## src/rtl/md_operand_sequencer_if.sv

```systemverilog
// Handshake/data bundle between the multiply/divide sequencer and the
// digit-serial operand/quotient register.
interface md_operand_sequencer_if #(
    parameter int WORD  = 26,
    parameter int DIGIT = 2
);
    logic             start;
    logic             mode;
    logic [WORD-1:0]  operand;
    logic             step;
    logic [DIGIT-1:0] qdig;
    logic [5:0]       md;
    logic             busy;
    logic             done;
    logic [WORD-1:0]  result;
    logic [3:0]       steps_left;
    logic             step_err;

    modport master (
        output start, mode, operand, step, qdig,
        input  md, busy, done, result, steps_left, step_err
    );

    modport slave (
        input  start, mode, operand, step, qdig,
        output md, busy, done, result, steps_left, step_err
    );
endinterface

```

## src/rtl/md_operand_sequencer.sv

```systemverilog
// Digit-serial operand shifter and quotient assembler for the multiply/divide
// datapath: retires DIGIT bits per STEP and exposes a 6-bit operand window.
module md_operand_sequencer #(
    parameter int WORD  = 26,
    parameter int DIGIT = 2,
    parameter int STEPS = 13
) (
    input  logic                   clk,
    input  logic                   rst,
    md_operand_sequencer_if.slave  bus
);

    typedef enum logic [1:0] {
        IDLE = 2'd0,
        RUN  = 2'd1,
        FIN  = 2'd2
    } state_t;

    state_t          state_r;
    state_t          state_nxt_s;

    logic [WORD-1:0] sr_r;
    logic [WORD-1:0] sr_nxt_s;
    logic [WORD-1:0] qr_r;
    logic [WORD-1:0] qr_nxt_s;
    logic [3:0]      cnt_r;
    logic [3:0]      cnt_nxt_s;
    logic            mode_r;
    logic            mode_nxt_s;
    logic            step_err_r;
    logic            step_err_nxt_s;
    logic [WORD-1:0] result_r;
    logic [WORD-1:0] result_nxt_s;

    logic [5:0]      md_r;
    logic            busy_r;
    logic            done_r;
    logic [3:0]      steps_left_r;

    // State register
    always_ff @(posedge clk or posedge rst) begin
        if (rst) begin
            state_r <= IDLE;
        end else begin
            state_r <= state_nxt_s;
        end
    end

    // Next-state and datapath next values; everything holds unless updated
    always_comb begin
        state_nxt_s    = state_r;
        sr_nxt_s       = sr_r;
        qr_nxt_s       = qr_r;
        cnt_nxt_s      = cnt_r;
        mode_nxt_s     = mode_r;
        step_err_nxt_s = step_err_r;
        result_nxt_s   = result_r;

        case (state_r)
            IDLE: begin
                // START wins over a coincident STEP, which is then neither
                // applied nor flagged.
                if (bus.start) begin
                    sr_nxt_s       = bus.operand;
                    qr_nxt_s       = {WORD{1'b0}};
                    cnt_nxt_s      = 4'(STEPS);
                    mode_nxt_s     = bus.mode;
                    step_err_nxt_s = 1'b0;
                    state_nxt_s    = RUN;
                end else if (bus.step) begin
                    step_err_nxt_s = 1'b1;
                end else begin
                    step_err_nxt_s = step_err_r;
                end
            end

            RUN: begin
                if (bus.step) begin
                    if (mode_r) begin
                        sr_nxt_s = sr_r >> DIGIT;
                        qr_nxt_s = {qr_r[WORD-DIGIT-1:0], bus.qdig};
                    end else begin
                        sr_nxt_s = WORD'($signed(sr_r) >>> DIGIT);
                        qr_nxt_s = qr_r;
                    end
                    cnt_nxt_s = cnt_r - 4'd1;
                    // RESULT captures the quotient including the final digit
                    if (cnt_r == 4'd1) begin
                        state_nxt_s  = FIN;
                        result_nxt_s = mode_r ? qr_nxt_s : {WORD{1'b0}};
                    end else begin
                        state_nxt_s  = RUN;
                    end
                end else begin
                    state_nxt_s = RUN;
                end
            end

            FIN: begin
                state_nxt_s = IDLE;
                if (bus.step) begin
                    step_err_nxt_s = 1'b1;
                end else begin
                    step_err_nxt_s = step_err_r;
                end
            end

            default: begin
                state_nxt_s = IDLE;
            end
        endcase
    end

    // Datapath registers
    always_ff @(posedge clk or posedge rst) begin
        if (rst) begin
            sr_r       <= {WORD{1'b0}};
            qr_r       <= {WORD{1'b0}};
            cnt_r      <= 4'd0;
            mode_r     <= 1'b0;
            step_err_r <= 1'b0;
            result_r   <= {WORD{1'b0}};
        end else begin
            sr_r       <= sr_nxt_s;
            qr_r       <= qr_nxt_s;
            cnt_r      <= cnt_nxt_s;
            mode_r     <= mode_nxt_s;
            step_err_r <= step_err_nxt_s;
            result_r   <= result_nxt_s;
        end
    end

    // Status outputs registered from next-state values so they align with state
    always_ff @(posedge clk or posedge rst) begin
        if (rst) begin
            md_r         <= 6'd0;
            busy_r       <= 1'b0;
            done_r       <= 1'b0;
            steps_left_r <= 4'd0;
        end else begin
            md_r         <= (state_nxt_s == RUN) ? sr_nxt_s[5:0] : 6'd0;
            busy_r       <= (state_nxt_s == RUN);
            done_r       <= (state_nxt_s == FIN);
            steps_left_r <= (state_nxt_s == RUN) ? cnt_nxt_s : 4'd0;
        end
    end

    assign bus.md         = md_r;
    assign bus.busy       = busy_r;
    assign bus.done       = done_r;
    assign bus.result     = result_r;
    assign bus.steps_left = steps_left_r;
    assign bus.step_err   = step_err_r;

endmodule

```

## src/flat_wrapper.sv

```systemverilog
// flat-port wrapper written by rule: the top's interface ports become plain ports
module md_operand_sequencer_flat 
#(
    parameter int WORD  = 26,
    parameter int DIGIT = 2,
    parameter int STEPS = 13
)
  (clk, rst, bus_start, bus_mode, bus_operand, bus_step, bus_qdig, bus_md, bus_busy, bus_done, bus_result, bus_steps_left, bus_step_err);
  md_operand_sequencer_if #(.WORD(WORD), .DIGIT(DIGIT)) bus_i ();
  input  logic clk;
  input  logic rst;
  input wire logic [$bits(bus_i.start)-1:0] bus_start;
  input wire logic [$bits(bus_i.mode)-1:0] bus_mode;
  input wire logic [$bits(bus_i.operand)-1:0] bus_operand;
  input wire logic [$bits(bus_i.step)-1:0] bus_step;
  input wire logic [$bits(bus_i.qdig)-1:0] bus_qdig;
  output wire logic [$bits(bus_i.md)-1:0] bus_md;
  output wire logic [$bits(bus_i.busy)-1:0] bus_busy;
  output wire logic [$bits(bus_i.done)-1:0] bus_done;
  output wire logic [$bits(bus_i.result)-1:0] bus_result;
  output wire logic [$bits(bus_i.steps_left)-1:0] bus_steps_left;
  output wire logic [$bits(bus_i.step_err)-1:0] bus_step_err;
  assign bus_i.start = bus_start;
  assign bus_i.mode = bus_mode;
  assign bus_i.operand = bus_operand;
  assign bus_i.step = bus_step;
  assign bus_i.qdig = bus_qdig;
  assign bus_md = bus_i.md;
  assign bus_busy = bus_i.busy;
  assign bus_done = bus_i.done;
  assign bus_result = bus_i.result;
  assign bus_steps_left = bus_i.steps_left;
  assign bus_step_err = bus_i.step_err;
  md_operand_sequencer #(.WORD(WORD), .DIGIT(DIGIT), .STEPS(STEPS)) u_core (.clk(clk), .rst(rst), .bus(bus_i));
endmodule
```

## config.mk

```make
export PLATFORM = asap7
export DESIGN_NAME = md_operand_sequencer_flat
export DESIGN_NICKNAME = d
export VERILOG_FILES = /design/src/rtl/md_operand_sequencer_if.sv /design/src/rtl/md_operand_sequencer.sv /design/src/flat_wrapper.sv
export SDC_FILE = /design/constraint.sdc
export NUM_CORES = 1
export LEC_CHECK = 0
export ABC_AREA = 1
export BUFFER_PORTS_ARGS = -buffer_cell BUFx2_ASAP7_75t_R
export CAP_MARGIN = 20
export CORE_ASPECT_RATIO = 1.75
export CORE_MARGIN = 1
export CORE_UTILIZATION = 63
export CORNER = WC
export DETAILED_ROUTE_END_ITERATION = 10
export PLACE_DENSITY = 0.87
export SYNTH_ARGS = -nofsm -noshare
export SYNTH_HDL_FRONTEND = slang
export SYNTH_SLANG_ARGS = --single-unit
```

## constraint.sdc

```tcl
# times in ps, capacitances in fF
create_clock -name clk -period 1100 [get_ports clk]
set_input_delay 330 -clock clk [delete_from_list [all_inputs] [get_ports clk]]
set_output_delay 330 -clock clk [all_outputs]
set_load 1 [all_outputs]
```

==> results of run 1 <==
==> per-stage QoR <==
| step | instances | instance area [sq um] | total power [mW] | hold slack (ps) |
|---|---|---|---|---|
| 3_3_place_gp | 771 | 83.1 | 0.306 | 81.9 |
| 6_report | 787 | 84.9 | 0.354 | 81.5 |
| 4_1_cts | 787 | 84.9 | 0.355 | 81.7 |
| 2_1_floorplan | 615 | 76.3 | 0.279 | 79.2 |
| 3_5_place_dp | 771 | 83.1 | 0.310 | 82.4 |
| 5_1_grt | 787 | 84.9 | 0.368 | 84.4 |
==> worst max-delay path, delay by kind of cell, from the launching register on <==
family | cells | cell delay [ps]
buf+inv | 1 | 115
flops | 1 | 140
compound gates | 1 | 18
simple gates | 4 | 423
==> path summary, 6_finish.rpt <==
kind | from | end | slack (ps)
max | u_core.bus.done | u_core.qr_r[9] | 346
min | u_core.sr_r[16] | u_core.sr_r[16] | 82
max reg2reg | u_core.bus.done | u_core.qr_r[9] | 346
min reg2reg | u_core.sr_r[16] | u_core.sr_r[16] | 82
max in group asynchronous | rst | u_core.bus.result[15] | 631
min in group asynchronous | rst | u_core.sr_r[11] | 286
==> cells by family (layout without fill, tap and decap cells) <==
logic type	after synthesis	after routing	share of synthesized area, %
AND/OR/NAND/NOR	191	191	23.6
AO/OA/AOI/OAI	112	112	17.9
flip-flops	94	94	49.3
XOR/XNOR	2	2	0.444
buffers and inverters	122	190	8.66
other	1	94	0.0606
==> placed cells by master, fill, tap and decap left out <==
master / n
XOR2x2: 2
INVx4: 2
BUFx2: 78
NAND2x1: 96
NOR2x1: 60
INVx2: 1
AND3x1: 1
TIEHIx1: 94
DFFASRHQNx1: 94
BUFx10: 1
INVx1: 93
INVx3: 3
AND2x2: 26
AO21x1: 27
NOR2x2: 3
AND4x1: 1
OAI21x1: 47
OA21x2: 1
NAND3x1: 1
AOI22x1: 23
AOI21x1: 14
BUFx8: 2
BUFx5: 1
BUFx4: 9
OR2x2: 2
NAND2x2: 1
==> metal layers <==
layer	global-route usage, %	part of all wire (%)
M6	0	0
M2	19.4	31
M5	3.04	3.6
M4	2.63	7.7
M3	21.9	58
M7	0	0
==> sequential cells by signal, indices dropped and copies added, names as in the netlist <==
register,count
u_core.bus.md,6
u_core.bus.steps_left,4
u_core.bus.step_err,1
u_core.cnt_r,4
u_core.bus.done,1
u_core.state_r,1
u_core.mode_r,1
u_core.bus.result,26
u_core.qr_r,24
u_core.sr_r,26
==> layout make-up <==
| type | count | area [sq um] |
|---|---|---|
| clock buffers | 14 | 1.62 |
| clock inverters | 2 | 0.160 |
| fillers | 590 | 28.1 |
| inverters | 97 | 4.36 |
| multi-input cells | 305 | 30.3 |
| flip-flops and latches | 94 | 35.6 |
| well taps | 104 | 3.03 |
| tie cells | 94 | 4.11 |
| repair buffers | 77 | 5.66 |
==> power breakdown <==
group | internal (mW) | switching (mW) | total (mW)
Sequential | 0.120 | 0.0167 | 0.137
Combinational | 0.0637 | 0.106 | 0.171
Clock | 0.0213 | 0.0249 | 0.0463
Total | 0.205 | 0.148 | 0.354
==> flow_summary.json, run 1 <==
{
  "track_usage_pct": 9.67,
  "yosysWarnings": 1,
  "wirelength_um": 1220,
  "rsz0062_at_grt": "false",
  "root_buffer": "BUFx4",
  "maxCapViolations": 0,
  "end_kind": "flop",
  "place_congestion": 0.538,
  "clk_pin_slew_ps": 38,
  "worstPathArrival_ps": 814,
  "grt_pass1_wl_um": 2070,
  "synth_top_area_share_pct": 49.3,
  "worst_pin_slew_ps": 267,
  "via_per_inst": 5.93,
  "num_vias": 4670,
  "synth_cells": 522,
  "initial_core_util_pct": 63.9,
  "area_delta_synth_final_pct": 17.5,
  "finalSetupViolCount": 0,
  "cts_tree": "built",
  "die_y_um": 16.2,
  "ir_drop_mv": 1.33,
  "fin_crit_sh_pct": 68.5,
  "pre_cts_ws_ps": 259,
  "ys_ff_latch": 94,
  "cts_hold_buf": 0,
  "crit_type": "reg2reg",
  "worst_clock_skew_ps": 6.82,
  "power.leakage_nw": 771,
  "synth_cell_types": 22,
  "m3_length_um": 703,
  "wirelength_m2_um": 379,
  "pwr_density_cell_mw_per_mm2": 4170,
  "grt_max_degree": 74,
  "cpMostUsedCell": "NOR2x2",
  "drc": 0,
  "drv_slew": 0,
  "status": "finished, final reports clean",
  "relSlewSlack_pct": 16.7,
  "yosysTopAreaCell": "DFFASRHQNx1",
  "die_x_um": 10.1,
  "synth_most_common_cell": "NAND2x1",
  "n_antenna_cell": 0,
  "dieArea_sq_um": 163,
  "clock_latency_ps": 94,
  "hold_viol_final": 0,
  "first_iter_violations": 65,
  "grt_pass1_vias": 4656,
  "gr-total-overflow": 0,
  "h-tree-depth": 3,
  "max_freq_ghz": 1.33,
  "wl_per_cell_um": 1.55,
  "syn_area_per_cell_sq_um": 0.138,
  "path_max_fanout": 28,
  "cpPeakStageDelay_ps": 141,
  "async_reset_ff_share_pct": 100,
  "synth_top_cells_by_area": "DFFASRHQNx1, NAND2x1, OAI21x1, NOR2x1, INVx1",
  "port_buffers": 71,
  "fp-row-count": 52,
  "hold_depth": 1,
  "hold_path_class": "reg2reg",
  "synth_common_cells": "NAND2x1, INVx1, DFFASRHQNx1, NOR2x1, OAI21x1",
  "routed-wl-m4_um": 94,
  "crit_path_top_delay_cell": "NOR2x2",
  "setup-tns-final_ps": 0,
  "netlist_area_sq_um": 72.2,
  "rr_worst_depth": 6,
  "cts_made_buffers": 9,
  "core_sq_um": 113,
  "cts_setup_buffers": 0,
  "clock-sinks": 94,
  "fin_crit_ps": 754,
  "seq_area_frac_synth_pct": 49.3,
  "drive_gt1_share_pct": 19.3,
  "fin_ws_ps": 346,
  "io_pins": 72,
  "path_cells": "NAND2x2 > NOR2x2 > NOR2x2 > BUFx5 > NAND2x1 > OAI21x1",
  "final_core_util_pct": 75.1,
  "fin_nets": 711,
  "cp.required_ps": 1160,
  "cts_resized": 0,
  "critPathLaunchType": "flop",
  "clockBufferDepth": 2,
  "dr.pass1.iters": 4,
  "place_hpwl_um": 910,
  "ant_nets": 0,
  "yosys_most_used_dff": "DFFASRHQNx1"
}
(Power assumes the default switching activity.)
==> run 2: changes to the inputs <==
--- a/config.mk
+++ b/config.mk
@@ -10,10 +10,10 @@
 export CAP_MARGIN = 20
 export CORE_ASPECT_RATIO = 1.75
 export CORE_MARGIN = 1
-export CORE_UTILIZATION = 63
+export CORE_UTILIZATION = 58
 export CORNER = WC
 export DETAILED_ROUTE_END_ITERATION = 10
-export PLACE_DENSITY = 0.87
+export PLACE_DENSITY = 0.81
 export SYNTH_ARGS = -nofsm -noshare
 export SYNTH_HDL_FRONTEND = slang
 export SYNTH_SLANG_ARGS = --single-unit
==> constraint.sdc (replaced) <==
# times in ps, capacitances in fF
create_clock -name clk -period 790 [get_ports clk]
set_input_delay 237 -clock clk [delete_from_list [all_inputs] [get_ports clk]]
set_output_delay 237 -clock clk [all_outputs]
set_load 1 [all_outputs]
==> run 2 against run 1 <==
Routed wire length down 0.16%. Sequential power grew 39%. Clock-buffer cell count shrank 1. Cell count grew 1.3%. Via count shrank 1.2%. Critical path depth decreased by 4. Cell area up 1.0%. Flip-flop and latch count stayed put. Clock power grew 51%. Critical endpoint is now bus_done.
==> flow_summary.json, run 2 (synthesis results as in run 1) <==
{
  "area_delta_synth_final_pct": 18.7,
  "worst_pin_slew_ps": 246,
  "layout_commonest_cell": "NAND2x1",
  "drv_slew": 0,
  "port_buffers": 71,
  "power.leakage_nw": 789,
  "fin_nets": 717,
  "ant_nets": 0,
  "crit_type": "reg2out",
  "max_freq_ghz": 1.87,
  "wl_per_cell_um": 1.53,
  "p_clk_share_pct": 14.0,
  "combPwrFrac_pct": 48.0,
  "crit_buf_inv": 2,
  "cts_tree": "built",
  "clock-sinks": 94,
  "path_cells": "INVx3 > BUFx2",
  "pwr_density_cell_mw_per_mm2": 5830,
  "crit_path_top_delay_cell": "DFFASRHQNx1",
  "drive_gt1_share_pct": 20.0,
  "cts_resized": 0,
  "dieArea_sq_um": 175,
  "grt_max_degree": 64,
  "fp-row-count": 54,
  "die_y_um": 16.8,
  "fin_crit_ps": 534,
  "num_vias": 4615,
  "mostFrequentLayoutCells": "NAND2x1, DFFASRHQNx1, TIEHIx1",
  "finalSetupViolCount": 0,
  "crit_family": "flip-flops",
  "core_sq_um": 122,
  "cpPeakStageDelay_ps": 143,
  "ir_drop_mv": 1.51,
  "grt_pass1_wl_um": 2090,
  "wirelength_um": 1220,
  "h-tree-depth": 3,
  "cts_hold_buf": 0,
  "die_x_um": 10.4,
  "initial_core_util_pct": 59.2,
  "p_sw_mw": 0.208,
  "hold_path_class": "reg2reg",
  "path_max_fanout": 5,
  "clock_latency_ps": 94,
  "first_iter_violations": 77,
  "clockBufferDepth": 2,
  "cts_made_buffers": 9,
  "end_kind": "output pin",
  "cts_setup_buffers": 0,
  "r2r_slack_ps": 281,
  "critPathLaunchType": "flop",
  "grt_pass1_vias": 4776,
  "io_pins": 72,
  "status": "finished, final reports clean",
  "whs_ps": 82.5,
  "relSlewSlack_pct": 23.0,
  "p_seq_share_pct": 38.0,
  "n_antenna_cell": 0,
  "clk_pin_slew_ps": 41,
  "setup-tns-final_ps": 0,
  "worst_clock_skew_ps": 7.16,
  "worstPathArrival_ps": 297,
  "place_hpwl_um": 907,
  "cp.required_ps": 553,
  "swShare_pct": 41.5,
  "hold_viol_final": 0,
  "via_per_inst": 5.79,
  "fin_crit_sh_pct": 67.7,
  "drc": 0,
  "gr-total-overflow": 0,
  "dr.pass1.iters": 4,
  "place_congestion": 0.555,
  "maxCapViolations": 0,
  "rsz0062_at_grt": "false",
  "root_buffer": "BUFx4",
  "track_usage_pct": 9.06,
  "p_int_mw": 0.292
}
run 2: cell count changes in the layout (fill, tap and decap cells not counted), sizes merged:
cell / previous run / this run
BUF: 91 / 96
INV: 99 / 100
run 2: path summary, 6_finish.rpt:
kind / start / end / depth (start not counted)
min in group asynchronous: rst / u_core.bus.result[18] / 2
worst min-delay path: u_core.sr_r[11] / u_core.sr_r[11] / 1
worst max-delay path: u_core.bus.done / bus_done / 2
worst max register to register: u_core.bus.done / u_core.sr_r[23] / 5
max in group asynchronous: rst / u_core.qr_r[0] / 3
worst min register to register: u_core.sr_r[11] / u_core.sr_r[11] / 1
run 2: per-stage QoR:
step	worst slack [ps]	instance area, sq um	instances	util [%]	power (mW)
after CTS	255	85.7	797	70.2	0.504
after global routing	244	85.7	797	70.2	0.522
after detailed placement	168	83.7	781	68.6	0.435
after global placement	179	83.7	781	68.6	0.430
final	256	85.7	797	70.2	0.500
after floorplan	114	76.3	615	-	0.389
run 2: routing by layer:
layer | routed length [um] | track usage (%) | share of wire, % | vias up
M1 | - | - | - | 1815
M2 | 406 | 17.8 | 33 | 2530
M3 | 682 | 20.9 | 56 | 218
M4 | 89 | 2.27 | 7.3 | 52
M5 | 41 | 2.85 | 3.4 | 0
M6 | 0 | 0 | 0 | 0
M7 | 0 | 0 | 0 | -
run 2: worst register-to-register path, stage by stage, from the launching register on:
cell,delay (ps)
DFFASRHQNx1,140
AND3x1,87
BUFx2,141
AND2x2,73
NOR2x1,19
OAI21x1,14
run 2: area by class of cell:
class / count / area, sq um
timing repair buffer: 83 / 6.18
sequential: 94 / 35.6
tap: 108 / 3.15
clock inverter: 3 / 0.248
fill: 684 / 36.3
clock buffer: 13 / 1.74
multi-input combinational: 305 / 30.3
inverter: 97 / 4.36
tie: 94 / 4.11
run 2: power by group through the flow:
stage               logic, mW  registers [mW]  clock network [mW]
floorplan               0.198           0.190                   0
global placement        0.238           0.193                   0
detailed placement      0.241           0.193                   0
CTS                     0.242           0.190              0.0711
global route            0.255           0.193              0.0739
finish                  0.240           0.190              0.0701
==> run 3: changes to the inputs <==
==> constraint.sdc (replaced) <==
# times in ps, capacitances in fF
create_clock -name clk -period 520 [get_ports clk]
set_input_delay 156 -clock clk [delete_from_list [all_inputs] [get_ports clk]]
set_output_delay 156 -clock clk [all_outputs]
set_load 1 [all_outputs]
==> run 3 against run 2 <==
Register-to-register slack worse by 210 ps. Sequential share of layout area fell by 0.15 points. Global-route usage increased by 0.11 points. Largest power group unchanged. Routed wire length increased by 2.5%. Worst hold slack got worse by 1.4 ps. Combinational power is 53% higher. First-iteration DRC count is 21% higher. Cell area rose by 0.36%. Power is 50% higher.
==> flow_summary.json, run 3 (synthesis results as in run 1) <==
{
  "pre_cts_ws_ps": 42.3,
  "dr.pass1.iters": 3,
  "port_buffers": 71,
  "fin_ws_ps": 61.1,
  "swShare_pct": 42.8,
  "grt_max_degree": 51,
  "p_seq_share_pct": 38.6,
  "fin_nets": 719,
  "use_m2_pct": 17.7,
  "rsz0062_at_grt": "false",
  "p_sw_mw": 0.321,
  "cp.required_ps": 364,
  "drc": 0,
  "cts_resized": 0,
  "dieArea_sq_um": 175,
  "place_area_sq_um": 84.2,
  "status": "finished, final reports clean",
  "use_m3_pct": 20.8,
  "setup-tns-final_ps": 0,
  "combPwrFrac_pct": 48.9,
  "cts_made_buffers": 9,
  "cts_hold_buf": 0,
  "die_y_um": 16.8,
  "wl_per_cell_um": 1.57,
  "busiest_layer": "M3",
  "grt_util_m4_pct": 2.85,
  "die_x_um": 10.4,
  "clock-sinks": 94,
  "max_freq_ghz": 2.18,
  "place_hpwl_um": 909,
  "grt_pass1_wl_um": 2100,
  "final_cells": 799,
  "path_max_fanout": 6,
  "grt_pass1_vias": 4680,
  "cts_setup_buffers": 0,
  "finalSetupViolCount": 0,
  "num_vias": 4702,
  "gr-total-overflow": 0,
  "path_cells": "INVx3 > BUFx2",
  "clockBufferDepth": 2,
  "r2r_slack_ps": 69,
  "worstPathArrival_ps": 303,
  "place_inst": 783,
  "drv_slew": 0,
  "mostFrequentLayoutCells": "NAND2x1, DFFASRHQNx1, TIEHIx1",
  "crit_path_top_delay_cell": "DFFASRHQNx1",
  "critPathLaunchType": "flop",
  "fp-row-count": 54,
  "p_clk_share_pct": 12.6,
  "power.leakage_nw": 794,
  "place_congestion": 0.552,
  "worst_clock_skew_ps": 6.94,
  "via_per_inst": 5.88,
  "core_sq_um": 122,
  "initial_core_util_pct": 59.2,
  "n_antenna_cell": 0,
  "maxCapViolations": 0,
  "fin_area_sq_um": 86.0,
  "num-fill-cells": 664,
  "layout_commonest_cell": "NAND2x1",
  "crit_type": "reg2out",
  "p_total_mw": 0.749,
  "cpPeakStageDelay_ps": 135,
  "wirelength_um": 1250,
  "root_buffer": "BUFx4",
  "crit_family": "flip-flops",
  "crit_buf_inv": 2,
  "fin_crit_ps": 459,
  "end_kind": "output pin",
  "ir_drop_mv": 2.87,
  "hold_path_class": "in2reg",
  "cts_tree": "built",
  "pwr_density_cell_mw_per_mm2": 8710,
  "fin_crit_sh_pct": 88.2,
  "track_usage_pct": 9.17,
  "clock_latency_ps": 96,
  "clk_pin_slew_ps": 44,
  "worst_pin_slew_ps": 228,
  "h-tree-depth": 3,
  "ant_nets": 0,
  "io_pins": 72,
  "hold_viol_final": 0,
  "drive_gt1_share_pct": 20.3,
  "first_iter_violations": 93,
  "area_delta_synth_final_pct": 19.1,
  "p_int_mw": 0.428,
  "relSlewSlack_pct": 28.9
}
[run 3: per-layer routing]
layer / up-vias / wire (um)
M7: - / 0
M6: 0 / 0
M5: 0 / 42
M4: 44 / 92
M3: 220 / 709
M2: 2619 / 406
M1: 1819 / -
[run 3: worst paths after layout]
path | start | endpoint | cells after the start
worst min register to register | u_core.bus.result[24] | u_core.bus.result[24] | 1
worst max register to register | u_core.bus.done | u_core.bus.result[3] | 7
max in group asynchronous | rst | u_core.sr_r[19] | 3
worst min-delay path | bus_operand[20] | u_core.sr_r[20] | 3
worst max-delay path | u_core.state_r[0] | bus_busy | 2
min in group asynchronous | rst | u_core.bus.result[20] | 2
[run 3: area by class of cell]
| type | count | area, sq um | share of cell area (%) |
|---|---|---|---|
| well taps | 108 | 3.15 | 3.66 |
| clock inverters | 6 | 0.729 | 0.848 |
| multi-input cells | 305 | 30.3 | 35.2 |
| clock buffers | 10 | 1.12 | 1.31 |
| inverters | 97 | 4.36 | 5.07 |
| repair buffers | 85 | 6.62 | 7.70 |
| tie cells | 94 | 4.11 | 4.78 |
| flip-flops and latches | 94 | 35.6 | 41.4 |
[run 3: tightest hold or removal path, cell delays in order]
cell	delay, ps
BUFx2	24
AOI22x1	15
OAI21x1	12
[run 3: per-stage QoR]
stage / hold slack (ps) / util (%)
CTS: 77.9 / 70.5
detailed placement: 82.2 / 69.0
floorplan: 79.2 / -
global placement: 82.2 / 69.0
global route: 74.9 / 70.5
finish: 81.1 / 70.5
[run 3: power by group through the flow]
stage	Combinational (mW)	Sequential, mW	Clock (mW)
floorplan	0.301	0.289	0
global placement	0.361	0.293	0
detailed placement	0.367	0.294	0
CTS	0.369	0.289	0.0950
global route	0.387	0.293	0.0998
finish	0.366	0.289	0.0942
